==> src/rtl/load_store_multiple_sequencer_pkg.sv <==
// Shared types for the LDM/STM/PUSH/POP sequencer: transfer direction,
// addressing mode and FSM state encodings.
package load_store_multiple_sequencer_pkg;

  typedef enum logic {
    LSM_LOAD  = 1'b0,
    LSM_STORE = 1'b1
  } lsm_dir_t;

  typedef enum logic {
    LSM_INC_AFTER  = 1'b0,
    LSM_DEC_BEFORE = 1'b1
  } lsm_addr_mode_t;

  typedef enum logic [1:0] {
    LSM_IDLE = 2'd0,
    LSM_XFER = 2'd1,
    LSM_WB   = 2'd2,
    LSM_DONE = 2'd3
  } lsm_state_t;

endpackage

==> src/rtl/load_store_multiple_sequencer_lowest_set_bit_encoder.sv <==
// Combinational lowest-set-bit encoder: reports whether any bit is set and
// the index of the least significant one.
module lowest_set_bit_encoder #(
  parameter int WIDTH = 8,
  localparam int IDX_W = (WIDTH > 1) ? $clog2(WIDTH) : 1
) (
  input  logic [WIDTH-1:0] list,
  output logic             found,
  output logic [IDX_W-1:0] index
);

  // Scan from the top down so the lowest set bit is the last one written.
  always_comb begin
    found = 1'b0;
    index = '0;
    for (int i = WIDTH - 1; i >= 0; i--) begin
      if (list[i]) begin
        found = 1'b1;
        index = IDX_W'(i);
      end
    end
  end

endmodule

==> src/rtl/load_store_multiple_sequencer.sv <==
// Multi-cycle LDM/STM/PUSH/POP sequencer: walks only the set bits of the
// register list, generates per-transfer offsets and an optional base writeback.
//
// state    | meaning
// ---------+-------------------------------------------------------------
// LSM_IDLE | waiting for start_i; stall follows start_i combinationally
// LSM_XFER | presenting one transfer per accepted mem_ready_i
// LSM_WB   | single-cycle base register writeback
// LSM_DONE | one-cycle completion pulse, pipeline released
module load_store_multiple_sequencer
  import load_store_multiple_sequencer_pkg::*;
#(
  parameter int REG_LIST_WIDTH = 8,
  parameter int ADDR_WIDTH     = 4,
  parameter int WORD_BYTES     = 4,
  localparam int OFF_W         = $clog2(REG_LIST_WIDTH * WORD_BYTES) + 2
) (
  input  logic                      clk_i,
  input  logic                      reset_n_i,
  input  logic                      start_i,
  input  logic                      dir_i,
  input  logic                      addr_mode_i,
  input  logic                      writeback_i,
  input  logic [ADDR_WIDTH-1:0]     base_reg_i,
  input  logic [REG_LIST_WIDTH-1:0] reg_list_i,
  input  logic                      mem_ready_i,
  output logic                      busy_o,
  output logic                      stall_pipeline_o,
  output logic                      xfer_valid_o,
  output logic [ADDR_WIDTH-1:0]     xfer_reg_addr_o,
  output logic [OFF_W-1:0]          xfer_offset_o,
  output logic                      mem_write_en_o,
  output logic                      reg_write_en_o,
  output logic                      wb_valid_o,
  output logic [ADDR_WIDTH-1:0]     wb_reg_addr_o,
  output logic [OFF_W-1:0]          wb_offset_o,
  output logic                      done_o
);

  localparam int CNT_W = $clog2(REG_LIST_WIDTH + 1);
  localparam int IDX_W = (REG_LIST_WIDTH > 1) ? $clog2(REG_LIST_WIDTH) : 1;
  localparam logic [OFF_W-1:0] WORD_OFF = OFF_W'(WORD_BYTES);

  lsm_state_t            state;
  lsm_dir_t              dir_q;
  lsm_addr_mode_t        mode_q;
  logic                  wb_q;
  logic [ADDR_WIDTH-1:0] base_q;
  logic [REG_LIST_WIDTH-1:0] list_q;
  logic [CNT_W-1:0]      n_q;
  logic [CNT_W-1:0]      k_q;

  logic                  enc_found;
  logic [IDX_W-1:0]      enc_index;
  logic                  last_bit;
  logic                  base_in_list;
  logic [REG_LIST_WIDTH-1:0] base_onehot;
  logic [OFF_W-1:0]      k_off;
  logic [OFF_W-1:0]      n_off;

  lowest_set_bit_encoder #(.WIDTH(REG_LIST_WIDTH)) u_lsb_enc (
    .list  (list_q),
    .found (enc_found),
    .index (enc_index)
  );

  assign last_bit     = ((list_q & (list_q - 1'b1)) == '0);
  assign base_onehot  = {{(REG_LIST_WIDTH-1){1'b0}}, 1'b1} << base_reg_i;
  assign base_in_list = |(reg_list_i & base_onehot);
  assign k_off        = OFF_W'(k_q) * WORD_OFF;
  assign n_off        = OFF_W'(n_q) * WORD_OFF;

  always_ff @(posedge clk_i) begin
    if (!reset_n_i) begin
      state  <= LSM_IDLE;
      dir_q  <= LSM_LOAD;
      mode_q <= LSM_INC_AFTER;
      wb_q   <= 1'b0;
      base_q <= '0;
      list_q <= '0;
      n_q    <= '0;
      k_q    <= '0;
    end else begin
      case (state)
        LSM_IDLE: begin
          if (start_i) begin
            dir_q  <= lsm_dir_t'(dir_i);
            mode_q <= lsm_addr_mode_t'(addr_mode_i);
            // A base register that is also loaded keeps the loaded value.
            wb_q   <= writeback_i & ~((dir_i == LSM_LOAD) & base_in_list);
            base_q <= base_reg_i;
            list_q <= reg_list_i;
            n_q    <= CNT_W'($countones(reg_list_i));
            k_q    <= '0;
            state  <= (|reg_list_i) ? LSM_XFER : LSM_DONE;
          end
        end
        LSM_XFER: begin
          if (mem_ready_i) begin
            list_q <= list_q & (list_q - 1'b1);
            k_q    <= k_q + 1'b1;
            if (last_bit) state <= wb_q ? LSM_WB : LSM_DONE;
          end
        end
        LSM_WB:   state <= LSM_DONE;
        LSM_DONE: state <= LSM_IDLE;
        default:  state <= LSM_IDLE;
      endcase
    end
  end

  assign busy_o           = (state != LSM_IDLE);
  assign stall_pipeline_o = (state == LSM_IDLE) ? start_i
                                                : ((state == LSM_XFER) || (state == LSM_WB));
  assign xfer_valid_o     = (state == LSM_XFER) && enc_found;
  assign xfer_reg_addr_o  = xfer_valid_o ? ADDR_WIDTH'(enc_index) : '0;
  assign xfer_offset_o    = !xfer_valid_o               ? '0 :
                            (mode_q == LSM_INC_AFTER)   ? k_off : (k_off - n_off);
  assign mem_write_en_o   = xfer_valid_o && (dir_q == LSM_STORE);
  assign reg_write_en_o   = xfer_valid_o && (dir_q == LSM_LOAD);
  assign wb_valid_o       = (state == LSM_WB);
  assign wb_reg_addr_o    = wb_valid_o ? base_q : '0;
  assign wb_offset_o      = !wb_valid_o                 ? '0 :
                            (mode_q == LSM_INC_AFTER)   ? n_off : (OFF_W'(0) - n_off);
  assign done_o           = (state == LSM_DONE);

endmodule
==> config.mk <==
export PLATFORM = ihp-sg13g2
export DESIGN_NAME = load_store_multiple_sequencer
export DESIGN_NICKNAME = d
export VERILOG_FILES = /design/src/rtl/load_store_multiple_sequencer_pkg.sv /design/src/rtl/load_store_multiple_sequencer_lowest_set_bit_encoder.sv /design/src/rtl/load_store_multiple_sequencer.sv
export SDC_FILE = /design/constraint.sdc
export NUM_CORES = 1
export LEC_CHECK = 0
export ABC_AREA = 1
export BUFFER_PORTS_ARGS = -buffer_cell sg13g2_buf_2
export CAP_MARGIN = 20
export CORE_MARGIN = 20
export CORE_UTILIZATION = 51
export CTS_BUF_LIST = sg13g2_buf_2 sg13g2_buf_4 sg13g2_buf_8
export DETAILED_ROUTE_END_ITERATION = 8
export HOLD_SLACK_MARGIN = 0.05
export PLACE_DENSITY = 0.84
export SYNTH_ARGS = -nofsm -noshare
export SYNTH_HDL_FRONTEND = slang
export SYNTH_SLANG_ARGS = --single-unit
export TNS_END_PERCENT = 100
==> constraint.sdc <==
create_clock -name clk_i -period 1.35 [get_ports clk_i]
set_clock_uncertainty 0.1 [all_clocks]
set_input_delay 0.2025 -clock clk_i [delete_from_list [all_inputs] [get_ports clk_i]]
set_output_delay 0.2025 -clock clk_i [all_outputs]
set_load 0.01 [all_outputs]
==> metrics.yaml <==
power:
  p_sw_mw: 0.9190
  p_sw_share_pct: 34.19
  powerDensity_nw_per_um2: 591.6
  p_total_mw: 2.688
  pwr-share-clk_pct: 11.6
  p_seq_share_pct: 46.9
  p_leak_nw: 119.2
  p_int_mw: 1.769
  peakVddDrop_mv: 3.628
  combPwrFrac_pct: 41.6
cts:
  clk_latency_ns: 0.19
  cts_root_buffer: "buf_4"
  cts_tree: "built"
  cts_hold_buf: 0
  path_clk_slew_ns: 0.05
  numClockSinks: 25
  clock_path_buffers: 2
  htree_levels: 2
  numCtsBuffers: 5
grt:
  grt_max_degree: 9
  grt_pass1_wl_um: 12180
  grt_pass1_vias: 2066
  antenna_found_initial: 0
  grt_util_all_layers_pct: 7.485
  overflow: 0
die:
  ios: 48
  start_util_pct: 54.19
  die_x_um: 120
  core_um2: 6024
  die_y_um: 120
  row_count: 20
  die_area_um2: 14400
  well_tap_count: 0
place:
  buffer_ports.inserted: 42
  gp_congestion: 0.5158
  place_area_um2: 4044
  dp_cells: 367
  hpwl_um: 5996
synthesis:
  synth_area_leaders: "dfrbpq_1 38%, nand2_1 8.2%, inv_1 8.0%"
  syn_area_um2: 3264
  synth.avg_cell_area_um2: 12.04
  ys_warn_count: 1
  synth-seq-cells: 25
  synth_top_area_share_pct: 37.52
  synthCells: 271
  post-synth-top-count-cell: "inv_1"
  yosysSeqAreaShare_pct: 37.52
  synth_common_cells: "48 x inv_1, 37 x nand2_1, 33 x nor2_1"
  yosysTopAreaCell: "dfrbpq_1"
  synth_cell_type_count: 25
  synth_ff_type: "dfrbpq_1"
sta:
  period_needed_ns: 1.392
  drv_slew: 0
  layout_setup_ws_ns: -0.04247
  fin_crit_sh_pct: 103.1
  max_clock_freq_mhz: 718.1
  drv_fanout: 0
  fin_hold_ws_ns: 0.07300
  worst_pin_slew_ns: 0.1783
  setup_violations: 6
  rsz0062_at_grt: "yes"
  slew_headroom_pct: 92.89
  hold_violations: 0
setup_path:
  setup.worst_path.end_class: "flop"
  rrSetupSlack_ns: 0.10
  crit_path_max_incr_delay_ns: 0.15
  criticalPathCategory: "in2reg"
  r2r_cells: 8
  crit_required_ns: 1.32
  path_cells: "buf_16 -> inv_8 -> nand2_2 -> nand2_1 -> nand2_2 -> nand3_1 -> nand3_1 -> nand3_1 -> nand3_1 -> nand2_2 -> nor2_2 -> nand2_2 -> nand2_1 -> nand2_1 -> a21oi_2"
  crit_path_max_fanout: 4
  crit_path_start_kind: "input pin"
  worstPathArrival_ns: 1.36
  critical-path-slowest-cell: "nand3_1"
drt:
  wl_per_cell_um: 20.29
  first_pass_iters: 4
  via_per_inst: 5.328
  via_count: 2147
  first_iter_violations: 110
  antenna_left: 0
  drc_errors: 0
  wirelength_um: 8178
cells_and_area:
  fin_cells: 403
  drive_gt1_share_pct: 25.31
  n_antenna_cell: 0
  fillers: 283
  utilization_pct: 75.42
  areaGrowthSynthToFinish_pct: 39.19
  fin_nets: 421
  stdcell_area_um2: 4543
worst_hold_path:
  hp-class: "in2reg"
  hold_depth: 3
status:
  status: "complete, but fails checks"
  violations: "negative setup slack"
run:
  drv_cap: 0
-- layout by cell type (no fill, tap or decap) --
master	netlist	layout
a21oi_2	2	6
or2_1	1	1
dfrbpq_1	25	16
nand3b_1	1	1
nand2_1	37	29
nor3_2	0	1
inv_8	0	1
buf_16	0	2
tielo	1	5
xnor2_1	6	6
buf_4	0	6
inv_2	0	7
nand3_1	11	11
buf_1	6	58
dfrbpq_2	0	9
tiehi	1	25
nor2_1	33	26
nor2b_2	0	2
and2_1	2	2
nor4_1	4	4
nor2b_1	5	3
inv_1	48	43
nand2b_1	2	2
nand2_2	4	12
and3_1	1	1
a22oi_1	6	6
a221oi_1	6	6
o21ai_1	26	26
nor2_2	6	13
buf_2	0	41
inv_4	2	2
a21oi_1	26	22
nor3_1	9	8
-- final timing paths --
path,end,from
max,n_q[2],reg_list_i[0]
min,mode_q,addr_mode_i
max reg2reg,state[1],list_q[2]
min reg2reg,base_q[3],base_q[3]
-- sequential cells by signal, summed over array words and instances (netlist names) --
name	count
base_q	4
dir_q	1
k_q	4
list_q	8
mode_q	1
n_q	4
state	2
wb_q	1
-- logic make-up after synthesis --
| kind of cell | Yosys count | share of synthesized area [%] |
|---|---|---|
| XOR/XNOR | 6 | 2.668 |
| buffers and inverters | 56 | 10.01 |
| AND/OR/NAND/NOR | 116 | 29.35 |
| other | 2 | 0.4447 |
| AO/OA/AOI/OAI | 66 | 20.01 |
| flip-flops | 25 | 37.52 |
-- critical path, delay by kind of cell --
kind	cells	cell delay [ns]
AOI/OAI and AO/OA	1	0.07
and+or+nand+nor	12	1.00
buffers and inverters	2	0.07
-- area by class of cell --
cell class | instances | area (µm²) | share of cell area, %
repair buffers | 102 | 898.1 | 19.77
multi-input cells | 188 | 1789 | 39.38
flip-flops and latches | 25 | 1241 | 27.32
tie cells | 30 | 217.7 | 4.792
clock buffers | 5 | 72.58 | 1.597
inverters | 50 | 308.4 | 6.789
clock inverters | 3 | 16.33 | 0.3594
-- power by group through the flow --
stage / clock network [mW] / registers [mW] / logic (mW)
3_3_place_gp: 0 / 1.25 / 0.883
2_1_floorplan: 0 / 1.24 / 0.568
5_1_grt: 0.346 / 1.27 / 1.23
4_1_cts: 0.317 / 1.25 / 0.975
3_5_place_dp: 0 / 1.26 / 0.903
6_report: 0.311 / 1.26 / 1.12
-- per-layer routing --
metal / vias to the layer above / wire length [µm] / GRT usage, %
Metal5: - / 24 / 0
Metal3: 75 / 3360 / 11.80
Metal4: 2 / 340 / 0.03362
Metal2: 931 / 4453 / 19.03
Metal1: 1139 / - / -
-- metrics by stage --
step,setup TNS [ns],setup slack [ns]
floorplan,0,0.01603
global placement,-0.3493,-0.1042
detailed placement,-0.6631,-0.2067
CTS,-0.03130,-0.02896
global route,-0.6615,-0.1139
finish,-0.1067,-0.04247
-- what timing repair did --
action,CTS,global route
pin swaps,6,23
setup buffers,5,24
gates resized for setup,17,29
endpoints found under the setup margin,12,27
endpoints found under the hold margin,0,0
No activity file was read; power rests on OpenSTA's default activity.
